**src/rtl/gear_shift_controller.sv**
```systemverilog
// Transmission selector sequencer: P/R/N/D with brake/speed interlocks, timed neutral transit,
// low-gear hold with manual limit up/down. Async active-high reset; all outputs are registered.
module gear_shift_controller #(
  parameter int          SHIFT_TICKS    = 4,
  parameter int          PARK_SPEED_MAX = 0,
  parameter logic [3:0]  KEY_UP         = 4'd2,
  parameter logic [3:0]  KEY_DOWN       = 4'd8,
  parameter int          STEP_KMH       = 30
) (
  input  logic       clk,
  input  logic       rst,
  input  logic       engine_on,
  input  logic       tick_speed,
  input  logic       key_valid,
  input  logic [3:0] key_code,
  input  logic       is_brake_normal,
  input  logic       is_brake_hard,
  input  logic [7:0] speed,
  input  logic [2:0] gear_num,
  input  logic       low_mode_sw,
  output logic [3:0] current_gear,
  output logic       is_low_gear_mode,
  output logic [2:0] max_gear_limit,
  output logic       shift_busy,
  output logic       shift_reject,
  output logic [2:0] reject_code
);

  localparam logic [3:0] G_P = 4'd3;
  localparam logic [3:0] G_R = 4'd6;
  localparam logic [3:0] G_N = 4'd9;
  localparam logic [3:0] G_D = 4'd12;

  localparam logic [2:0] RC_BRAKE  = 3'd1;
  localparam logic [2:0] RC_SPEED  = 3'd2;
  localparam logic [2:0] RC_BUSY   = 3'd3;
  localparam logic [2:0] RC_ENGINE = 3'd4;

  localparam logic [3:0] COUNT_LAST = 4'(SHIFT_TICKS - 1);
  localparam logic [7:0] PARK_MAX   = 8'(PARK_SPEED_MAX);

  typedef enum logic {
    ST_IDLE,
    ST_TRANSIT
  } state_t;

  state_t     state_q, state_d;
  logic [3:0] gear_q, gear_d;
  logic [3:0] target_q, target_d;
  logic [3:0] count_q, count_d;
  logic       busy_q, busy_d;
  logic       reject_q, reject_d;
  logic [2:0] rcode_q, rcode_d;
  logic       low_q, low_d;
  logic [2:0] limit_q, limit_d;
  logic       engine_q;

  logic       brake;
  logic       is_sel;
  logic       engine_fall;
  logic       low_raw;
  logic [2:0] limit_dn;
  logic [8:0] down_thresh;
  logic [2:0] gear_clamped;
  logic       rej;
  logic [2:0] rej_code;

  always_ff @(posedge clk or posedge rst) begin
    if (rst) begin
      state_q  <= ST_IDLE;
      gear_q   <= G_P;
      target_q <= G_P;
      count_q  <= 4'd0;
      busy_q   <= 1'b0;
      reject_q <= 1'b0;
      rcode_q  <= 3'd0;
      low_q    <= 1'b0;
      limit_q  <= 3'd6;
      engine_q <= 1'b0;
    end else begin
      state_q  <= state_d;
      gear_q   <= gear_d;
      target_q <= target_d;
      count_q  <= count_d;
      busy_q   <= busy_d;
      reject_q <= reject_d;
      rcode_q  <= rcode_d;
      low_q    <= low_d;
      limit_q  <= limit_d;
      engine_q <= engine_on;
    end
  end

  always_comb begin
    state_d      = state_q;
    gear_d       = gear_q;
    target_d     = target_q;
    count_d      = count_q;
    busy_d       = busy_q;
    reject_d     = 1'b0;
    rcode_d      = rcode_q;
    low_d        = low_q;
    limit_d      = limit_q;
    rej          = 1'b0;
    rej_code     = 3'd0;

    brake        = is_brake_normal | is_brake_hard;
    is_sel       = (key_code == G_P) || (key_code == G_R) ||
                   (key_code == G_N) || (key_code == G_D);
    engine_fall  = engine_q & ~engine_on;
    low_raw      = low_mode_sw & (gear_q == G_D) & ~busy_q;
    limit_dn     = (limit_q <= 3'd1) ? 3'd1 : limit_q - 3'd1;
    down_thresh  = 9'(STEP_KMH) * {6'd0, limit_dn};
    gear_clamped = (gear_num == 3'd0) ? 3'd1 :
                   (gear_num > 3'd6)  ? 3'd6 : gear_num;

    if (engine_fall) begin
      // Losing the engine drops straight to Park and abandons any transit.
      state_d = ST_IDLE;
      gear_d  = G_P;
      busy_d  = 1'b0;
      count_d = 4'd0;
      low_d   = 1'b0;
      limit_d = 3'd6;
    end else begin
      case (state_q)
        ST_IDLE: begin
          if (key_valid) begin
            if (is_sel) begin
              if (key_code == gear_q) begin
                rej = 1'b0;
              end else if (!engine_on) begin
                rej = 1'b1; rej_code = RC_ENGINE;
              end else if (gear_q == G_P && !brake) begin
                rej = 1'b1; rej_code = RC_BRAKE;
              end else if ((key_code == G_P || key_code == G_R) && speed > PARK_MAX) begin
                rej = 1'b1; rej_code = RC_SPEED;
              end else if (key_code == G_D && gear_q == G_R && speed > PARK_MAX) begin
                rej = 1'b1; rej_code = RC_SPEED;
              end else begin
                target_d = key_code;
                gear_d   = G_N;
                busy_d   = 1'b1;
                count_d  = 4'd0;
                state_d  = ST_TRANSIT;
              end
            end else if (key_code == KEY_UP && low_q) begin
              limit_d = (limit_q >= 3'd6) ? 3'd6 : limit_q + 3'd1;
            end else if (key_code == KEY_DOWN && low_q) begin
              if ({1'b0, speed} < down_thresh) begin
                limit_d = limit_dn;
              end else begin
                rej = 1'b1; rej_code = RC_SPEED;
              end
            end
          end
        end
        ST_TRANSIT: begin
          if (tick_speed) begin
            if (count_q == COUNT_LAST) begin
              gear_d  = target_q;
              busy_d  = 1'b0;
              state_d = ST_IDLE;
            end else begin
              count_d = count_q + 4'd1;
            end
          end
          if (key_valid) begin
            rej = 1'b1; rej_code = RC_BUSY;
          end
        end
        default: state_d = ST_IDLE;
      endcase

      // Mode entry latches the present gear as the ceiling; leaving it restores the full range.
      low_d = low_raw;
      if (low_raw && !low_q) begin
        limit_d = gear_clamped;
      end else if (!low_raw) begin
        limit_d = 3'd6;
      end
    end

    if (rej) begin
      reject_d = 1'b1;
      rcode_d  = rej_code;
    end
  end

  assign current_gear     = gear_q;
  assign is_low_gear_mode = low_q;
  assign max_gear_limit   = limit_q;
  assign shift_busy       = busy_q;
  assign shift_reject     = reject_q;
  assign reject_code      = rcode_q;

endmodule

```
**config.mk**
```make
export PLATFORM = asap7
export DESIGN_NAME = gear_shift_controller
export DESIGN_NICKNAME = d
export VERILOG_FILES = /design/src/rtl/gear_shift_controller.sv
export SDC_FILE = /design/constraint.sdc
export NUM_CORES = 1
export LEC_CHECK = 0
export BUFFER_PORTS_ARGS = -buffer_cell BUFx2_ASAP7_75t_R
export CAP_MARGIN = 40
export CORE_MARGIN = 1
export CORE_UTILIZATION = 52
export CORNER = BC
export CTS_CLUSTER_SIZE = 40
export DETAILED_ROUTE_END_ITERATION = 10
export PLACE_DENSITY = 0.73
export SETUP_SLACK_MARGIN = 20.0
export SLEW_MARGIN = 20
export SYNTH_ARGS = -nofsm -noshare
export SYNTH_HDL_FRONTEND = slang
export SYNTH_SLANG_ARGS = --single-unit
```
**constraint.sdc**
```tcl
# times in ps, capacitances in fF
create_clock -name clk -period 615 [get_ports clk]
set_input_delay 92.25 -clock clk [delete_from_list [all_inputs] [get_ports clk]]
set_output_delay 92.25 -clock clk [all_outputs]
set_load 2 [all_outputs]
```
**asap7_excerpts/config.mk**
```make
# Excerpt of asap7/config.mk
# A value set with ?= is a default, which the design's own settings replace.
export DONT_USE_CELLS          = *x1p*_ASAP7* *xp*_ASAP7*
export DONT_USE_CELLS          += SDF* ICG*
export PLACE_DENSITY ?= 0.60
export MIN_ROUTING_LAYER       ?= M2
export MIN_CLK_ROUTING_LAYER   ?= M4
export MAX_ROUTING_LAYER       ?= M7
```
**asap7_excerpts/tech.lef**
```lef
# Excerpt of asap7/lef/asap7_tech_1x_201209.lef
LAYER M2
  TYPE ROUTING ;
  DIRECTION HORIZONTAL ;
  WIDTH 0.018 ;
  PITCH 0.045 0.036 ;
END M2
LAYER M3
  TYPE ROUTING ;
  DIRECTION VERTICAL ;
  PITCH 0.036 ;
  WIDTH 0.018 ;
END M3
LAYER M4
  TYPE ROUTING ;
  DIRECTION HORIZONTAL ;
  PITCH 0.048 ;
  WIDTH 0.024 ;
END M4
LAYER M5
  TYPE ROUTING ;
  DIRECTION VERTICAL ;
  PITCH 0.048 ;
  WIDTH 0.024 ;
END M5
LAYER M6
  TYPE ROUTING ;
  DIRECTION HORIZONTAL ;
  PITCH 0.064 ;
  WIDTH 0.032 ;
END M6
LAYER M7
  TYPE ROUTING ;
  DIRECTION VERTICAL ;
  PITCH 0.064 ;
  WIDTH 0.032 ;
  TYPE ROUTING ;
  DIRECTION VERTICAL ;
END M7
# Excerpt of asap7/lef/asap7sc7p5t_28_R_1x_220121a.lef
SITE asap7sc7p5t
  CLASS CORE ;
  SIZE 0.054 BY 0.270 ;
END asap7sc7p5t
```
**asap7_excerpts/setRC.tcl**
```tcl
# Excerpt of asap7/setRC.tcl
# Resistance in kohm and capacitance in fF, per um of wire. Final timing uses extracted values instead.
set_layer_rc -layer M2 -resistance 4.62311E-02 -capacitance 1.84542E-01
set_layer_rc -layer M3 -resistance 3.63251E-02 -capacitance 1.53955E-01
set_layer_rc -layer M4 -resistance 2.03083E-02 -capacitance 1.89434E-01
set_layer_rc -layer M5 -resistance 1.93005E-02 -capacitance 1.71593E-01
set_layer_rc -layer M6 -resistance 1.18619E-02 -capacitance 1.76146E-01
set_layer_rc -layer M7 -resistance 1.25311E-02 -capacitance 1.47030E-01
set_wire_rc -signal -resistance 3.23151E-02 -capacitance 1.73323E-01
set_wire_rc -clock -resistance 5.13971E-02 -capacitance 1.44549E-01
```
**asap7_excerpts/cells.lib**
```liberty
/* Excerpt of the cell library that the flow read, with its values unchanged. It holds, for a
   selection of cell families, the type with the most total area after synthesis of run 1. It also
   covers part of the worst setup path after synthesis of run 1. Some of that path's arcs have their
   delay table, in full. Where several tables fit an arc's edges, the slowest sets its delay; tables
   that set no delay on this path are left out. All files have the units and conditions of the
   first. Everything else is left out. */
/* asap7/lib/NLDM/asap7sc7p5t_AO_RVT_FF_nldm_211120.lib.gz */
library (asap7sc7p5t_AO_RVT_FF_nldm_211120) {
  delay_model : table_lookup;
  capacitive_load_unit (1,ff);
  leakage_power_unit : "1pW";
  time_unit : "1ps";
  voltage_unit : "1V";
  nom_temperature : 0;
  nom_voltage : 0.77;
  operating_conditions (PVT_0P77V_0C) {
    process : 1;
    temperature : 0;
    voltage : 0.77;
  }
  cell (AO21x1_ASAP7_75t_R) {
    area : 0.08748;
    leakage_power () {
      value : 82.0151;
    }
    pin (Y) {
      direction : output;
      function : "(A1 * A2) + (B)";
    }
    pin (A1) {
      direction : input;
      capacitance : 0.620008;
      rise_capacitance : 0.620008;
      fall_capacitance : 0.611597;
    }
    pin (A2) {
      direction : input;
      capacitance : 0.634173;
      rise_capacitance : 0.634173;
      fall_capacitance : 0.634001;
    }
    pin (B) {
      direction : input;
      capacitance : 0.634463;
      rise_capacitance : 0.626818;
      fall_capacitance : 0.634463;
    }
  }
}
/* asap7/lib/NLDM/asap7sc7p5t_OA_RVT_FF_nldm_211120.lib.gz */
library (asap7sc7p5t_OA_RVT_FF_nldm_211120) {
  lu_table_template (delay_template_7x7_x1) {
    variable_1 : input_net_transition;
    variable_2 : total_output_net_capacitance;
  }
  cell (OA21x2_ASAP7_75t_R) {
    area : 0.10206;
    leakage_power () {
      value : 118.393;
    }
    pin (Y) {
      direction : output;
      function : "(A1 * B) + (A2 * B)";
    }
    pin (A1) {
      direction : input;
      capacitance : 0.618357;
      rise_capacitance : 0.61012;
      fall_capacitance : 0.618357;
    }
    pin (A2) {
      direction : input;
      capacitance : 0.64849;
      rise_capacitance : 0.64849;
      fall_capacitance : 0.648421;
    }
    pin (B) {
      direction : input;
      capacitance : 0.636321;
      rise_capacitance : 0.636321;
      fall_capacitance : 0.629252;
    }
  }
  cell (OAI22x1_ASAP7_75t_R) {
    area : 0.1458;
    pin (Y) {
      direction : output;
      function : "(!A1 * !A2) + (!B1 * !B2)";
      timing () {
        related_pin : "A2";
        timing_sense : negative_unate;
        timing_type : combinational;
        when : "(!A1 * B1 * !B2)";
        cell_rise (delay_template_7x7_x1) {
          index_1 ("5, 10, 20, 40, 80, 160, 320");
          index_2 ("0.72, 1.44, 2.88, 5.76, 11.52, 23.04, 46.08");
          values ( \
            "7.37421, 9.38994, 13.2376, 20.7513, 35.47, 64.6304, 122.882", \
            "8.87031, 10.8412, 14.685, 22.2502, 36.9706, 66.1247, 124.354", \
            "11.1002, 13.6362, 17.8157, 25.283, 40.0352, 69.1907, 127.429", \
            "14.253, 17.5424, 22.951, 31.5837, 46.4873, 75.6127, 133.583", \
            "18.7911, 22.9793, 29.9468, 41.3655, 59.1375, 88.2907, 146.204", \
            "25.7618, 30.9559, 39.7379, 54.5171, 77.4222, 113.722, 172.232", \
            "36.1293, 42.7219, 54.0569, 72.8245, 103.007, 149.811, 223.638" \
          );
        }
      }
    }
    pin (A1) {
      direction : input;
      capacitance : 1.19764;
      rise_capacitance : 1.18129;
      fall_capacitance : 1.19764;
    }
    pin (A2) {
      direction : input;
      capacitance : 1.33519;
      rise_capacitance : 1.33519;
      fall_capacitance : 1.33423;
    }
    pin (B1) {
      direction : input;
      capacitance : 1.10439;
      rise_capacitance : 1.10301;
      fall_capacitance : 1.10439;
    }
    pin (B2) {
      direction : input;
      capacitance : 1.24926;
      rise_capacitance : 1.24926;
      fall_capacitance : 1.23281;
    }
  }
}
/* asap7/lib/NLDM/asap7sc7p5t_SIMPLE_RVT_FF_nldm_211120.lib.gz */
library (asap7sc7p5t_SIMPLE_RVT_FF_nldm_250407) {
  lu_table_template (delay_template_7x7) {
    variable_1 : input_net_transition;
    variable_2 : total_output_net_capacitance;
  }
  cell (AND4x1_ASAP7_75t_R) {
    area : 0.10206;
    cell_leakage_power : 60.849;
    leakage_power () {
      value : 60.849;
    }
    pin (Y) {
      direction : output;
      function : "(A * B * C * D)";
      timing () {
        related_pin : "C";
        timing_sense : positive_unate;
        timing_type : combinational;
        cell_fall (delay_template_7x7) {
          index_1 ("5, 10, 20, 40, 80, 160, 320");
          index_2 ("0.72, 1.44, 2.88, 5.76, 11.52, 23.04, 46.08");
          values ( \
            "11.5467, 13.4994, 17.0254, 23.7901, 37.1451, 63.7872, 117.007", \
            "13.2282, 15.187, 18.7223, 25.4877, 38.8496, 65.4955, 118.718", \
            "16.1292, 18.114, 21.6733, 28.4533, 41.8214, 68.4542, 121.647", \
            "20.1537, 22.2116, 25.8396, 32.6803, 46.0816, 72.7236, 125.953", \
            "25.5857, 27.7904, 31.5001, 38.3532, 51.7649, 78.452, 131.662", \
            "32.793, 35.2449, 39.1874, 46.1142, 59.4887, 86.1596, 139.462", \
            "42.475, 45.3423, 49.6971, 56.8679, 70.3069, 97.0774, 150.309" \
          );
        }
      }
    }
    pin (A) {
      direction : input;
      capacitance : 0.65759;
      rise_capacitance : 0.656388;
      fall_capacitance : 0.65759;
    }
    pin (B) {
      direction : input;
      capacitance : 0.613859;
      rise_capacitance : 0.613859;
      fall_capacitance : 0.603316;
    }
    pin (C) {
      direction : input;
      capacitance : 0.612111;
      rise_capacitance : 0.612111;
      fall_capacitance : 0.600632;
    }
    pin (D) {
      direction : input;
      capacitance : 0.630056;
      rise_capacitance : 0.630056;
      fall_capacitance : 0.617848;
    }
  }
  cell (NAND2x1_ASAP7_75t_R) {
    area : 0.08748;
    cell_leakage_power : 73.0228;
    leakage_power () {
      value : 73.0228;
    }
    pin (Y) {
      direction : output;
      function : "(!A) + (!B)";
    }
    pin (A) {
      direction : input;
      capacitance : 1.07898;
      rise_capacitance : 1.07898;
      fall_capacitance : 1.04531;
    }
    pin (B) {
      direction : input;
      capacitance : 1.08055;
      rise_capacitance : 1.07894;
      fall_capacitance : 1.08055;
    }
  }
  cell (OR5x1_ASAP7_75t_R) {
    area : 0.11664;
    pin (Y) {
      direction : output;
      function : "(A) + (B) + (C) + (D) + (E)";
      timing () {
        related_pin : "E";
        timing_sense : positive_unate;
        timing_type : combinational;
        cell_fall (delay_template_7x7) {
          index_1 ("5, 10, 20, 40, 80, 160, 320");
          index_2 ("0.72, 1.44, 2.88, 5.76, 11.52, 23.04, 46.08");
          values ( \
            "31.5083, 34.6834, 39.835, 48.3359, 63.0679, 90.3514, 143.77", \
            "32.3439, 35.5111, 40.6736, 49.1681, 63.9006, 91.1815, 144.6", \
            "33.7983, 36.968, 42.1233, 50.6051, 65.3382, 92.6386, 146.06", \
            "36.176, 39.3605, 44.5211, 53.0345, 67.7755, 95.0875, 148.482", \
            "39.1863, 42.4702, 47.7857, 56.4203, 71.3412, 98.781, 152.188", \
            "43.464, 46.8916, 52.3713, 61.2829, 76.4368, 104.05, 157.606", \
            "50.9656, 54.6716, 60.5459, 69.905, 85.5438, 113.487, 167.243" \
          );
        }
      }
    }
    pin (A) {
      direction : input;
      capacitance : 0.56734;
      rise_capacitance : 0.56734;
      fall_capacitance : 0.565436;
    }
    pin (B) {
      direction : input;
      capacitance : 0.522478;
      rise_capacitance : 0.511084;
      fall_capacitance : 0.522478;
    }
    pin (C) {
      direction : input;
      capacitance : 0.520474;
      rise_capacitance : 0.508527;
      fall_capacitance : 0.520474;
    }
    pin (D) {
      direction : input;
      capacitance : 0.52088;
      rise_capacitance : 0.508005;
      fall_capacitance : 0.52088;
    }
    pin (E) {
      direction : input;
      capacitance : 0.561649;
      rise_capacitance : 0.547954;
      fall_capacitance : 0.561649;
    }
  }
}
/* asap7/lib/NLDM/asap7sc7p5t_SEQ_RVT_FF_nldm_220123.lib */
library (asap7sc7p5t_SEQ_RVT_FF_nldm_220123) {
  cell (DFFASRHQNx1_ASAP7_75t_R) {
    area : 0.37908;
    leakage_power () {
      value : 190.671;
    }
    pin (QN) {
      direction : output;
      function : "IQN";
    }
    pin (CLK) {
      direction : input;
      capacitance : 0.503152;
      rise_capacitance : 0.503152;
      fall_capacitance : 0.502958;
    }
    pin (D) {
      direction : input;
      capacitance : 0.623429;
      rise_capacitance : 0.623429;
      fall_capacitance : 0.620511;
    }
    pin (RESETN) {
      direction : input;
      capacitance : 0.802909;
      rise_capacitance : 0.802909;
      fall_capacitance : 0.800303;
    }
    pin (SETN) {
      direction : input;
      capacitance : 1.16446;
      rise_capacitance : 1.16211;
      fall_capacitance : 1.16446;
    }
    ff (IQN,IQNN) {
      clear : "!SETN";
      clocked_on : "CLK";
      next_state : "!D";
      preset : "!RESETN";
    }
  }
}
```
# Word level (Yosys, flattened, before mapping)
# Cells that the tools add are included.
# W data, S select, Z words.
dict set report totals {
  register_bits 23
  in_bits 23
  output_inout_bits 13
  wordCells 159
}
dict set report op_classes {
  add_sub_neg 3
  n_mul 1
  n_lt_le_gt_ge 5
  eq_ne 26
  muxes 85
  bitwise 12
  reduce_logical 17
}
# op count
set op_table {}
lappend op_table {{$mux W4} 20}
lappend op_table {{$mux W3} 18}
lappend op_table {{$mux W1} 34}
lappend op_table {{$reduce_and A9 Y1} 3}
lappend op_table {{$ne A3 B3 Y1 const B} 8}
lappend op_table {{$eq A4 B2 Y1 const B} 4}
lappend op_table {{$eq A4 B4 Y1 const B} 4}
lappend op_table {{$pmux W4 S2} 2}
lappend op_table {{$mux W2} 7}
lappend op_table {{$ne A4 B3 Y1 const B} 3}
lappend op_table {{$ne A5 B2 Y1 const B} 2}
lappend op_table {{$eq A4 B3 Y1 const B} 2}
lappend op_table {{$gt A8 B1 Y1 const B} 1}
lappend op_table {{$lt A8 B8 Y1} 1}
lappend op_table {{$not A1 Y1} 8}
lappend op_table {{$logic_and A1 B1 Y1} 7}
lappend op_table {{$mul A4 B3 Y7 const A} 1}
lappend op_table {{$pmux W1 S2} 3}
lappend op_table {{$pmux W3 S2} 1}
lappend op_table {{$reduce_and A5 Y1} 1}
lappend op_table {{$add A4 B1 Y4 const B} 1}
lappend op_table {{$eq A4 B4 Y1} 1}
lappend op_table {{$add A3 B1 Y3 const B} 1}
lappend op_table {{$and A1 B1 Y1} 3}
lappend op_table {{other kinds (10)} 13}

# Logic depth before layout (Yosys ltp)
# Gate-level depths: netlist of run 1.
dict set report logic_depth {
  ltp_word 13
  mapped_depth 8
  mapped_depth_nobuf 7
}

# Worst setup path after synthesis of run 1
# No wires, ideal clock.
dict set report synth_timing {
  kind {input-to-reg}
  startpoint {in is_brake_normal}
  endpoint {reg count_q[1]}
  setup_ps 15.5
  arrival_time_ps 239.0
  t_required_ps 599.5
  path_slack_ps 360.5
  cell_stages 7
  cell_sequence {OR2x2 > OR5x1 > AND4x1 > OA211x2 > OA21x2 > OA21x2 > OAI22x1}
}
dict set report synth_between {
  elab_chain_len 5
}
# item line
set synth_lines {}
lappend synth_lines {{start: declaration} 16} ;# input logic is_brake_normal,
lappend synth_lines {{$or A1 B1 Y1} 107} ;# brake = is_brake_normal | is_brake_hard;
lappend synth_lines {{$logic_not A1 Y1} 134} ;# end else if (gear_q == G_P && !brake) begin
lappend synth_lines {{$logic_and A1 B1 Y1} 134}
lappend synth_lines {{$ne A3 B3 Y1 (no line)} --}
lappend synth_lines {{$reduce_and A9 Y1 (no line)} --}
lappend synth_lines {{end signal: assignment} 84} ;# count_q <= count_d;
lappend synth_lines {{end: declaration} 50} ;# logic [3:0] count_q, count_d;
# Every way passes these cells.
# A chain may end at the register's enable or synchronous reset.

# Worst setup path after layout of run 1
dict set report layout_timing {
  startpoint {reg limit_q[1] (netlist: max_gear_limit[1])}
  endpoint {out max_gear_limit[1]}
}
# item line
set layout_rtl {}
lappend layout_rtl {{start: declaration} 55} ;# logic [2:0] limit_q, limit_d;
lappend layout_rtl {{start signal: assignment} 89} ;# limit_q <= limit_d;
lappend layout_rtl {{end: declaration} 23} ;# output logic [2:0] max_gear_limit,
# No word-level cell between the ends.

# The excerpt's cells in the synthesized netlist of run 1
# cell count area_um2
set synth_cell_usage {}
lappend synth_cell_usage {DFFASRHQNx1 23 8.719}
lappend synth_cell_usage {NAND2x1 17 1.487}
lappend synth_cell_usage {AO21x1 14 1.225}
lappend synth_cell_usage {OA21x2 12 1.225}
lappend synth_cell_usage {AND4x1 11 1.123}
lappend synth_cell_usage {OR5x1 4 0.467}
lappend synth_cell_usage {OAI22x1 2 0.292}
lappend synth_cell_usage {{types not in the excerpt (30)} 107 10.556}
lappend synth_cell_usage {total 190 25.092}

# Cell delays on the worst setup path before layout of run 1
# No wires, ideal clock.
dict set report synth_path_start {
  kind {input-to-reg}
  input_arrival_ps 92.2
}
# cell arc edges input_slew_ps load_cap_fF arc_delay_ps t_out_ps
set synth_arcs {}
lappend synth_arcs {OR2x2 A->Y fall->fall 0.0 0.56 13.9 106.2}
lappend synth_arcs {OR5x1 E->Y fall->fall 5.8 2.30 37.9 144.1}
lappend synth_arcs {AND4x1 C->Y fall->fall 19.9 0.43 15.3 159.4}
lappend synth_arcs {OA211x2 B->Y fall->fall 5.2 4.70 31.4 190.8}
lappend synth_arcs {OA21x2 A1->Y fall->fall 19.3 4.29 24.6 215.4}
lappend synth_arcs {OA21x2 B->Y fall->fall 15.2 1.33 15.6 230.9}
lappend synth_arcs {OAI22x1 A2->Y fall->rise 8.2 0.62 8.1 239.0}
dict set report synth_capture {
  arrival_time_ps 239.0
  t_required_ps 599.5
  path_slack_ps 360.5
}

==> results.tsv, run 1 <==
stage	metric	value	unit
layout	Final Non-Filler Cells	293	
power_and_ir_drop	Cell Pwr Density	6650	nW/um^2
power_and_ir_drop	Peak VDD IR	1460	uV
placement	port bufs	35	
worst_setup_path	crit path kind	reg -> out	
layout	commonest non-fill, non-tap cell in the layout	BUFx2	
layout	ratio of cells with drive above 1 in the final layout	34.6	%
layout	Synth-to-Final Area Change	17.4	%
clock_network	Longest Clk Path Bufs	2	
clock_network	number of clock sinks	23	
timing	Final period util	40.7	%
global_route	Total GRT Usage	7.17	%
worst_setup_path	Worst Setup EP	max_gear_limit[1]	
timing	min Tclk post-route	250	ps
route	Post-Route WL	450	microns
timing	max-slew violation count	0	
route	Pre-antenna DRT Iters	2	
worst_setup_path	CP Buf/Inv Count	2	
die	Initial Utilization	53.8	%
timing	Hold Violations, Final	0	
clock_network	clock slew at reported path FFs	29	ps
synth	post-synthesis cell type count	37	
route	DR iter-0 viols	47	
die	Die H	8.95	microns
route	DRC violations left	0	
synth	Async SR Flop Fraction	100	%
worst_setup_path	CP startpoint	max_gear_limit[1]$_DFFE_PP1P_	
clock_network	CTS H-tree lvls	1	
synth	sequential fraction of the synthesis area	34.7	%
clock_network	# resized after CTS	0	
clock_network	postcts setup bufs	0	
synth	Post-synth top flop	DFFASRHQNx1	
power_and_ir_drop	Final Power	0.196	mW
placement	GP Congestion	0.520	
route	Avg Vias per Cell	6.40	
clock_network	cts hold-fix bufs	0	
global_route	largest net degree at the start of global routing	24	
synth	FF+latch count, synth	23	
worst_setup_path	slowest CP cell	DFFASRHQNx1	
synth	Cell Area, Synth	25.1	sq um
min_path	worst hold start	reject_code[1]$_DFFE_PP0P_	
layout	Filler cells	280	
clock_network	Worst-Skew Late Latency	38	ps
route	Via Count	1875	
timing	RSZ-0062 raised after global routing	false	
timing	clock skew	4.82	ps
layout	final-stage net count	267	
worst_setup_path	Crit path max-delay family	flip-flops	
worst_setup_path	delay of the slowest critical-path stage	80	ps
layout	most frequent cells in the layout	38 x BUFx2, 25 x INVx1, 23 x DFFASRHQNx1, 23 x TIEHIx1, 17 x NAND2x1	
power_and_ir_drop	Leakage Power	15.4	nW
die	die area	80.0	sq um
worst_setup_path	CP startpoint kind	flip-flop	
die	Die W	8.95	microns
route	routed len/inst	1.54	microns
die	core footprint	46.7	sq um
timing	fmax	3.99	GHz
die	Ports	36	
worst_setup_path	FF-to-FF Start	max_gear_limit[1]$_DFFE_PP1P_	
placement	Placed Cells	289	
clock_network	Num CTS Buffers	3	
synth	Yosys top cell area share	34.7	%
placement	HPWL Detailed	365	microns
worst_setup_path	arrival time worst endpoint	158	ps
clock_network	CTS tree	done	
worst_setup_path	stages on the worst setup path	2	
global_route	vias in the first global route	1741	
global_route	first-pass GRT wire length	738	microns
min_path	Min-Delay Path Class	reg -> reg	
placement	dpl cell area	29.2	sq um
timing	Slew @ Worst Pin	154	ps
timing	endpoints failing setup	0	
route	M2 Wirelength	181	microns
worst_setup_path	FF-to-FF path depth	7	
synth	Syn Inst Count	190	
route	DR WL M3	203	microns
worst_setup_path	Worst EP required	523	ps
worst_setup_path	worst reg2reg path endpoint	reject_code[0]$_DFFE_PP0P_	
route	DRT antenna net count	0	
timing	Slew headroom	51.7	%
worst_setup_path	CP Cell Sequence	INVx2, BUFx2	
worst_setup_path	internal reg-to-reg setup slack	372	ps
global_route	GR Overflow Total	0	
synth	mean post-synth cell area	0.132	sq um
synth	Ys Warns	1	
worst_setup_path	crit end category	output pin	
timing	setup tns final	0	ps
layout	# diodes	0	
status	outcome	complete, no violations	
layout	Final Cell Area	29.5	sq um
synth	area leader, netlist	DFFASRHQNx1	
route	M4 wire length	49	microns
clock_network	clock root cell	BUFx2	
synth	synth top area cells	DFFASRHQNx1 35%, NAND2x1 5.9%, AO21x1 4.9%, OA21x2 4.9%, AOI21x1 4.6%	
die	FP Rows	25	
worst_setup_path	crit-path max FO	14	
run	Max-Cap Viols	0	
## through the flow
step	setup WS [ps]	hold WS (ps)	utilization (%)
finish	365	39.8	63.2
global route	360	40.9	63.2
CTS	366	40.2	63.2
detailed placement	339	39.7	62.5
global placement	339	39.4	62.5
floorplan	361	38.0	-
## synthesized netlist by cell type (3+ instances only)
cell and instances:
BUFx6f 3, OA21x2 12, INVx2 5, AO221x1 3
AOI21x1 10, DFFASRHQNx1 23, OR4x1 5, OA211x2 4
OAI21x1 6, NAND2x1 17, OR2x2 6, OR5x1 4
AND2x2 5, XNOR2x2 3, AO21x1 14, AND3x1 6
AND4x1 11, INVx1 25
## flip-flops by register name, summed over array words and instances (netlist names)
| signal | cells |
|---|---|
| count_q | 4 |
| current_gear | 4 |
| target_q | 4 |
| max_gear_limit | 3 |
| reject_code | 3 |
| engine_q | 1 |
| is_low_gear_mode | 1 |
| shift_busy | 1 |
| shift_reject | 1 |
| state_q | 1 |
## cell type report
| class | count | area [sq um] | share of cell area [%] |
|---|---|---|---|
| Tap cell | 50 | 1.46 | 4.95 |
| Timing Repair Buffer | 35 | 2.55 | 8.66 |
| Tie cell | 23 | 1.01 | 3.41 |
| Clock buffer | 3 | 0.219 | 0.742 |
| Inverter | 30 | 1.39 | 4.70 |
| Multi-Input combinational cell | 128 | 14.0 | 47.6 |
| Clock inverter | 1 | 0.0875 | 0.297 |
| Sequential cell | 23 | 8.72 | 29.6 |
## kinds of logic after synthesis
group	count (synthesis)	share of synthesized area (%)
compound gates	57	25.5
buf+inv	38	9.12
fa+ha+maj	1	0.523
other cells	1	0.174
simple gates	64	26.1
xor+xnor	6	3.89
flops	23	34.7
## power by group
| part | total [mW] | internal, mW | switching, mW |
|---|---|---|---|
| clock | 0.0264 | 0.00780 | 0.0186 |
| combinational | 0.0836 | 0.0426 | 0.0409 |
| sequential | 0.0861 | 0.0697 | 0.0164 |
| total | 0.196 | 0.120 | 0.0759 |
## layer usage
| metal | vias to the layer above | GRT usage (%) | share of wire (%) |
|---|---|---|---|
| M1 | 752 | - | - |
| M2 | 1015 | 17.2 | 40 |
| M3 | 90 | 12.9 | 45 |
| M4 | 18 | 3.10 | 11 |
| M5 | 0 | 2.03 | 3.6 |
| M6 | 0 | 0 | 0 |
| M7 | - | 0 | 0 |
## worst register-to-register path, stage delays in order (launching register included)
cell and delay [ps]:
DFFASRHQNx1 81, AO21x2 33, OR2x2 15, AND5x2 28, AO31x2 20, AND5x2 31
OAI21x1 14, AOI21x1 11
## how the worst min path moves through the flow
stage | to | depth (start not counted)
CTS | reject_code[1]$_DFFE_PP0P_ | 1
global route | reject_code[1]$_DFFE_PP0P_ | 1
floorplan | reject_code[0]$_DFFE_PP0P_ | 1
detailed placement | reject_code[1]$_DFFE_PP0P_ | 1
finish | reject_code[1]$_DFFE_PP0P_ | 1
global placement | reject_code[1]$_DFFE_PP0P_ | 1
Note: power is estimated with default switching activity, not from simulation.
==> run 2: changes to the inputs <==
--- a/config.mk
+++ b/config.mk
@@ -5,6 +5,7 @@
 export SDC_FILE = /design/constraint.sdc
 export NUM_CORES = 1
 export LEC_CHECK = 0
+export ABC_AREA = 1
 export BUFFER_PORTS_ARGS = -buffer_cell BUFx2_ASAP7_75t_R
 export CAP_MARGIN = 40
 export CORE_MARGIN = 1
@@ -12,7 +13,7 @@
 export CORNER = BC
 export CTS_CLUSTER_SIZE = 40
 export DETAILED_ROUTE_END_ITERATION = 10
-export PLACE_DENSITY = 0.73
+export PLACE_DENSITY = 0.72
 export SETUP_SLACK_MARGIN = 20.0
 export SLEW_MARGIN = 20
 export SYNTH_ARGS = -nofsm -noshare
==> constraint.sdc (replaced) <==
# times in ps, capacitances in fF
create_clock -name clk -period 240 [get_ports clk]
set_input_delay 36 -clock clk [delete_from_list [all_inputs] [get_ports clk]]
set_output_delay 36 -clock clk [all_outputs]
set_load 2 [all_outputs]
==> run 2 against run 1 <==
Compared with the run above:
- count of clock-buffer cells in the layout up 1
- worst setup slack worse by 330 ps
- utilization up 2.6 points
- via count up 18%
- die area up 16%
- non-clock buffer count up 9
- synthesized area up 21%
- global-route usage up 0.50 points
- highest routed layer unchanged
==> results.tsv, run 2 <==
stage	metric	value	unit	change
status	outcome	complete, no violations		unchanged
timing	Hold Violations, Final	0		unchanged
synth	mean post-synth cell area	0.117	sq um	was 0.132 sq um
clock_network	Worst-Skew Late Latency	37	ps	was 38 ps
timing	clock skew	3.91	ps	was 4.82 ps
die	core footprint	55.1	sq um	was 46.7 sq um
synth	area leader, netlist	DFFASRHQNx1		unchanged
clock_network	clock root cell	BUFx2		unchanged
worst_setup_path	worst reg2reg path endpoint	max_gear_limit[0]$_DFFE_PP0P_		was reject_code[0]$_DFFE_PP0P_
synth	FF+latch count, synth	23		unchanged
synth	Post-synth top cells	46 x INVx1, 41 x NAND2x1, 26 x OAI21x1		was 25 x INVx1, 23 x DFFASRHQNx1, 17 x NAND2x1
worst_setup_path	crit path kind	reg -> reg		was reg -> out
route	DR iter-0 viols	36		was 47
layout	ratio of cells with drive above 1 in the final layout	29.5	%	was 34.6%
route	Avg Vias per Cell	5.85		was 6.40
worst_setup_path	CP startpoint kind	flip-flop		unchanged
worst_setup_path	internal reg-to-reg setup slack	31	ps	was 372 ps
die	Ports	36		unchanged
die	Initial Utilization	55.0	%	was 53.8%
placement	GP Congestion	0.522		was 0.520
placement	port bufs	35		unchanged
worst_setup_path	CP Buf/Inv Count	1		was 2
synth	Syn Inst Count	258		was 190
timing	worst-case hold slack	12.6	ps	was 39.8 ps
clock_network	Num CTS Buffers	3		unchanged
timing	endpoints failing setup	0		unchanged
layout	commonest non-fill, non-tap cell in the layout	INVx1		was BUFx2
global_route	first-pass GRT wire length	905	microns	was 738 microns
timing	Final period util	87.1	%	
layout	Synth-to-Final Area Change	19.6	%	was 17.4%
placement	HPWL Detailed	441	microns	was 365 microns
synth	Ys Warns	1		unchanged
power_and_ir_drop	Peak VDD IR	3090	uV	was 1460 uV
die	Die H	9.63	microns	was 8.95 microns
worst_setup_path	crit-path max FO	6		was 14
clock_network	number of clock sinks	23		unchanged
synth	Async SR Flop Fraction	100	%	unchanged
global_route	vias in the first global route	2137		was 1741
layout	most frequent cells in the layout	46 x INVx1, 41 x NAND2x1, 39 x BUFx2		was 38 x BUFx2, 25 x INVx1, 23 x DFFASRHQNx1, 23 x TIEHIx1, 17 x NAND2x1
worst_setup_path	delay of the slowest critical-path stage	50	ps	was 80 ps
synth	post-synthesis cell type count	28		was 37
min_path	Min-Delay Path Class	in -> reg		was reg -> reg
worst_setup_path	FF-to-FF Start	max_gear_limit[2]$_DFFE_PP1P_		was max_gear_limit[1]$_DFFE_PP1P_
worst_setup_path	crit end category	flip-flop		was output pin
min_path	Hold EP	engine_q$_DFF_PP0_		was reject_code[1]$_DFFE_PP0P_
power_and_ir_drop	Cell Pwr Density	13800	nW/um^2	was 6650 nW/um^2
global_route	largest net degree at the start of global routing	17		was 24
worst_setup_path	Crit path max-delay family	compound AO/OA/AOI/OAI gates		was flip-flops
route	Pre-antenna DRT Iters	3		was 2
route	DRC violations left	0		unchanged
worst_setup_path	FF-to-FF path depth	10		was 7
min_path	worst hold path depth	2		was 1
die	FP Rows	27		was 25
die	die area	92.8	sq um	was 80.0 sq um
layout	# diodes	0		unchanged
clock_network	# resized after CTS	0		unchanged
worst_setup_path	slowest CP cell	DFFASRHQNx1		unchanged
synth	most frequent cell after synthesis	INVx1		unchanged
synth	Post-synth top flop	DFFASRHQNx1		unchanged
clock_network	CTS tree	done		unchanged
worst_setup_path	Worst EP required	266	ps	was 523 ps
synth	Cell Area, Synth	30.3	sq um	was 25.1 sq um
synth	Yosys top cell area share	28.8	%	was 34.7%
clock_network	clock slew at reported path FFs	30	ps	was 29 ps
timing	fmax	4.78	GHz	
timing	max-slew violation count	0		unchanged
run	Max-Cap Viols	0		unchanged
route	Via Count	2217		was 1875
timing	Slew headroom	62.6	%	was 51.7%
min_path	worst hold start	engine_on		was reject_code[1]$_DFFE_PP0P_
clock_network	Longest Clk Path Bufs	2		unchanged
global_route	Total GRT Usage	7.67	%	was 7.17%
timing	min Tclk post-route	209	ps	
global_route	GR Overflow Total	0		unchanged
timing	RSZ-0062 raised after global routing	false		unchanged
route	routed len/inst	1.38	microns	was 1.54 microns
worst_setup_path	CP Cell Sequence	BUFx3, AOI21x1, XOR2x2, NAND2x1, NOR2x1, AOI21x1, AOI21x1, OAI21x1, NAND2x1, NAND2x1		was INVx2, BUFx2
die	Die W	9.63	microns	was 8.95 microns
layout	final-stage net count	349		was 267
synth	synth top area cells	DFFASRHQNx1 29%, NAND2x1 12%, OAI21x1 10%, NOR2x1 6.9%, INVx1 6.6%		was DFFASRHQNx1 35%, NAND2x1 5.9%, AO21x1 4.9%, OA21x2 4.9%, AOI21x1 4.6%
timing	Slew @ Worst Pin	120	ps	was 154 ps
worst_setup_path	arrival time worst endpoint	235	ps	was 158 ps
route	DRT antenna net count	0		unchanged
timing	setup tns final	0	ps	unchanged
clock_network	CTS H-tree lvls	1		unchanged
power_and_ir_drop	Leakage Power	20.6	nW	was 15.4 nW
route	Post-Route WL	523	microns	was 450 microns
synth	sequential fraction of the synthesis area	28.8	%	was 34.7%
## run 2: worst reg2reg max path, stage delays in order, from the launching register on
cell         delay, ps
DFFASRHQNx1         50
BUFx3               19
AOI21x1             24
XOR2x2              31
NAND2x1              9
NOR2x1               9
AOI21x1             10
AOI21x1              8
OAI21x1             17
NAND2x1             10
NAND2x1             10
## run 2: cells by family after synthesis
group / synth area share, %
buffers and inverters: 9.38
XOR/XNOR: 8.13
adder cells (fa/ha/maj): 0.433
flip-flops: 28.8
AO/OA/AOI/OAI: 22.1
AND/OR/NAND/NOR: 31.1
other: 0.144
## run 2: how the worst max path moves through the flow
stage | cells past startpoint | startpoint | to
detailed placement | 9 | max_gear_limit[2]$_DFFE_PP1P_ | max_gear_limit[1]$_DFFE_PP1P_
global route | 8 | current_gear[0]$_DFFE_PP1P_ | target_q[3]$_DFFE_PP0P_
finish | 10 | max_gear_limit[2]$_DFFE_PP1P_ | max_gear_limit[0]$_DFFE_PP0P_
floorplan | 10 | max_gear_limit[1]$_DFFE_PP1P_ | max_gear_limit[0]$_DFFE_PP0P_
global placement | 9 | max_gear_limit[2]$_DFFE_PP1P_ | max_gear_limit[0]$_DFFE_PP0P_
CTS | 9 | max_gear_limit[1]$_DFFE_PP1P_ | reject_code[2]$_DFFE_PP0P_
## run 2: metal layers
metal / vias to the layer above / routed length (microns) / GRT usage [%]
M7: - / 0 / 0
M2: 1180 / 199 / 17.2
M3: 105 / 258 / 15.8
M1: 908 / - / -
M5: 0 / 18 / 2.27
M4: 24 / 47 / 2.04
M6: 0 / 0 / 0
## run 2: layout make-up
type | count | area [sq um]
multi-input cells | 178 | 18.7
fillers | 356 | 18.9
tie cells | 23 | 1.01
clock buffers | 4 | 0.452
well taps | 54 | 1.57
flip-flops and latches | 23 | 8.72
repair buffers | 44 | 3.32
inverters | 53 | 2.46
## run 2: through the flow
stage | setup slack, ps | cells | utilization (%) | total power [mW] | instance area [sq um]
after CTS | 21.7 | 376 | 65.3 | 0.502 | 36.0
final | 31.0 | 379 | 65.8 | 0.500 | 36.2
after floorplan | 45.5 | 280 | - | 0.366 | 31.3
after global routing | 23.1 | 379 | 65.8 | 0.517 | 36.2
after global placement | 22.0 | 369 | 64.0 | 0.411 | 35.3
after detailed placement | 20.1 | 369 | 64.0 | 0.413 | 35.3
## run 2: repair_timing
item                                   4_1_cts  5_1_grt
pin swaps                                    0        0
endpoints found under the hold margin        0        1
hold buffers                                 0        1
setup buffers                                3        2
setup endpoints to repair                    3        6
## run 2: report_power, final
part           total [mW]  internal [mW]  leakage (nW)  switching (mW)
combinational       0.215         0.0999          17.7           0.115
sequential          0.194          0.162          2.60          0.0318
clock              0.0905         0.0454         0.359          0.0451
==> run 3: changes to the inputs <==
--- a/config.mk
+++ b/config.mk
@@ -5,7 +5,6 @@
 export SDC_FILE = /design/constraint.sdc
 export NUM_CORES = 1
 export LEC_CHECK = 0
-export ABC_AREA = 1
 export BUFFER_PORTS_ARGS = -buffer_cell BUFx2_ASAP7_75t_R
 export CAP_MARGIN = 40
 export CORE_MARGIN = 1
@@ -13,8 +12,7 @@
 export CORNER = BC
 export CTS_CLUSTER_SIZE = 40
 export DETAILED_ROUTE_END_ITERATION = 10
-export PLACE_DENSITY = 0.72
-export SETUP_SLACK_MARGIN = 20.0
+export PLACE_DENSITY = 0.73
 export SLEW_MARGIN = 20
 export SYNTH_ARGS = -nofsm -noshare
 export SYNTH_HDL_FRONTEND = slang
==> run 3 against run 2 <==
Compared with the run above:
- critical path depth down 3
- sequential cell count is the same
- power grew 1.9%
- clock power down 23%
- sequential share of layout area rose by 4.9 points
- cell area fell by 17%
- global-route usage decreased by 0.11 points
- register-to-register slack got worse by 16 ps
- final cell count fell by 21%
- die area shrank 14%
- non-clock buffer count decreased by 2
- clock skew up 0.85 ps
- critical endpoint is now count_q[1]$_DFFE_PP0P_
- largest cell class unchanged
- highest routed layer unchanged
==> results.tsv, run 3 (synthesized netlist as in run 1, its figures left out) <==
stage	metric	value	unit	change
route	M2 Wirelength	192	microns	was 199 microns
power_and_ir_drop	Pint	0.310	mW	was 0.307 mW
route	routed len/inst	1.58	microns	was 1.38 microns
route	Avg Vias per Cell	6.54		was 5.85
route	DRC violations left	0		unchanged
worst_setup_path	CP Buf/Inv Count	0		was 1
power_and_ir_drop	Logic pwr share	43.6	%	was 43.1%
clock_network	clock root cell	BUFx2		unchanged
global_route	largest net degree at the start of global routing	15		was 17
worst_setup_path	crit end category	flip-flop		unchanged
die	die area	80.0	sq um	was 92.8 sq um
layout	final-stage net count	274		was 349
layout	Final Non-Filler Cells	300		was 379
route	Via Count	1963		was 2217
global_route	Total GRT Usage	7.56	%	was 7.67%
route	M4 wire length	49	microns	was 47 microns
worst_setup_path	slowest CP cell	DFFASRHQNx1		unchanged
placement	HPWL Detailed	386	microns	was 441 microns
min_path	Min-Delay Path Class	in -> reg		unchanged
worst_setup_path	arrival time worst endpoint	253	ps	was 235 ps
timing	Slew @ Worst Pin	101	ps	was 120 ps
timing	Hold Violations, Final	0		unchanged
clock_network	number of clock sinks	23		unchanged
layout	# diodes	0		unchanged
worst_setup_path	CP Cell Sequence	XNOR2x2, OR4x1, AND4x1, OA211x2, OA21x2, OA21x2, OAI22x1		was BUFx3, AOI21x1, XOR2x2, NAND2x1, NOR2x1, AOI21x1, AOI21x1, OAI21x1, NAND2x1, NAND2x1
placement	GP Congestion	0.533		was 0.522
power_and_ir_drop	Switching Power	0.199	mW	was 0.192 mW
die	FP Rows	25		was 27
power_and_ir_drop	Cell Pwr Density	16900	nW/um^2	was 13800 nW/um^2
layout	most frequent cells in the layout	39 x BUFx2, 25 x INVx1, 23 x DFFASRHQNx1, 23 x TIEHIx1, 17 x NAND2x1		was 46 x INVx1, 41 x NAND2x1, 39 x BUFx2
worst_setup_path	CP dominant cell by count	OA21x2		
route	Pre-antenna DRT Iters	2		was 3
timing	max-slew violation count	0		unchanged
die	Die W	8.95	microns	was 9.63 microns
timing	endpoints failing setup	0		unchanged
power_and_ir_drop	Leakage Power	16.2	nW	was 20.6 nW
route	DR iter-0 viols	27		was 36
worst_setup_path	crit-path max FO	6		unchanged
route	DRT antenna net count	0		unchanged
placement	port bufs	35		unchanged
timing	clock skew	4.76	ps	was 3.91 ps
clock_network	CTS H-tree lvls	1		unchanged
worst_setup_path	Crit path max-delay family	compound AO/OA/AOI/OAI gates		unchanged
power_and_ir_drop	sw frac	39.1	%	was 38.5%
clock_network	# resized after CTS	0		unchanged
global_route	GR Overflow Total	0		unchanged
timing	Slew headroom	68.5	%	was 62.6%
global_route	vias in the first global route	1692		was 2137
clock_network	Num CTS Buffers	3		unchanged
layout	commonest non-fill, non-tap cell in the layout	BUFx2		was INVx1
die	Ports	36		unchanged
timing	RSZ-0062 raised after global routing	false		unchanged
power_and_ir_drop	Peak VDD IR	3840	uV	was 3090 uV
clock_network	clock slew at reported path FFs	34	ps	was 30 ps
power_and_ir_drop	Reg power frac	42.7	%	was 38.8%
timing	Final period util	93.9	%	was 87.1%
clock_network	cts hold-fix bufs	1		was 0
layout	Filler cells	286		was 356
worst_setup_path	CP startpoint kind	flip-flop		unchanged
route	Post-Route WL	475	microns	was 523 microns
run	Max-Cap Viols	0		unchanged
power_and_ir_drop	Clk network pwr share	13.7	%	was 18.1%
die	Initial Utilization	53.8	%	was 55.0%
die	Die H	8.95	microns	was 9.63 microns
placement	Placed Cells	295		was 369
worst_setup_path	delay of the slowest critical-path stage	61	ps	was 50 ps
clock_network	Worst-Skew Late Latency	38	ps	was 37 ps
layout	ratio of cells with drive above 1 in the final layout	36.4	%	was 29.5%
timing	fmax	4.44	GHz	was 4.78 GHz
timing	setup tns final	0	ps	unchanged
worst_setup_path	Worst EP required	267	ps	was 266 ps
clock_network	postcts setup bufs	0		was 3
clock_network	CTS tree	done		unchanged
status	outcome	complete, no violations		unchanged
die	core footprint	46.7	sq um	was 55.1 sq um
layout	Synth-to-Final Area Change	19.8	%	was 19.6%
route	DR WL M3	222	microns	was 258 microns
worst_setup_path	crit path kind	reg -> reg		unchanged
clock_network	Longest Clk Path Bufs	2		unchanged
timing	min Tclk post-route	225	ps	was 209 ps
global_route	first-pass GRT wire length	773	microns	was 905 microns
==> run 3: worst paths after layout <==
| check | start | end | slack [ps] | cells past startpoint |
|---|---|---|---|---|
| worst min register to register | reject_code[1]$_DFFE_PP0P_ | reject_code[1]$_DFFE_PP0P_ | 40 | 1 |
| worst max register to register | current_gear[0]$_DFFE_PP1P_ | count_q[1]$_DFFE_PP0P_ | 15 | 7 |
| min in group asynchronous | rst | current_gear[3]$_DFFE_PP0P_ | 15 | 2 |
| max in group asynchronous | rst | state_q$_DFF_PP0_ | 167 | 3 |
| worst max-delay path | current_gear[0]$_DFFE_PP1P_ | count_q[1]$_DFFE_PP0P_ | 15 | 7 |
| worst min-delay path | tick_speed | count_q[0]$_DFFE_PP0P_ | 10 | 3 |
==> run 3: stage by stage <==
| stage | hold WS (ps) | instance area [sq um] | utilization (%) | power, mW | setup WS, ps |
|---|---|---|---|---|---|
| final | 9.99 | 30.1 | 64.4 | 0.509 | 14.7 |
| after global routing | 8.03 | 30.1 | 64.4 | 0.527 | 9.55 |
| after CTS | 9.55 | 30.1 | 64.4 | 0.510 | 15.4 |
| after detailed placement | 39.8 | 29.7 | 63.6 | 0.443 | 19.2 |
| after global placement | 39.4 | 29.7 | 63.6 | 0.442 | 20.4 |
| after floorplan | 26.0 | 26.1 | - | 0.389 | 26.6 |
==> run 3: cell type report <==
| cell class | instances | area (sq um) | share of cell area (%) |
|---|---|---|---|
| clock buffer | 3 | 0.219 | 0.727 |
| tap | 50 | 1.46 | 4.85 |
| sequential | 23 | 8.72 | 29.0 |
| multi-input combinational | 128 | 14.0 | 46.7 |
| inverter | 30 | 1.39 | 4.61 |
| clock inverter | 1 | 0.0875 | 0.291 |
| timing repair buffer | 42 | 3.15 | 10.5 |
| tie | 23 | 1.01 | 3.35 |
==> run 3: worst register-to-register path, stage by stage (launching register included) <==
cell and delay, ps:
DFFASRHQNx1 61, XNOR2x2 31, OR4x1 26, AND4x1 15, OA211x2 32, OA21x2 26, OA21x2 17, OAI22x1 9
==> run 3: metal layers <==
metal  global-route usage [%]  vias up  part of all wire (%)
M3                       13.7      109                    47
M4                       2.99       15                    10
M6                          0        0                     0
M1                          -      766                     -
M2                       18.9     1073                    40
M5                       1.48        0                   2.3
M7                          0        -                     0
==> run 3: power groups by stage <==
stage / registers (mW) / logic (mW) / clock network (mW)
after global placement: 0.221 / 0.220 / 0
after detailed placement: 0.222 / 0.221 / 0
final: 0.217 / 0.222 / 0.0698
after global routing: 0.220 / 0.232 / 0.0745
after CTS: 0.218 / 0.222 / 0.0704
after floorplan: 0.217 / 0.171 / 0
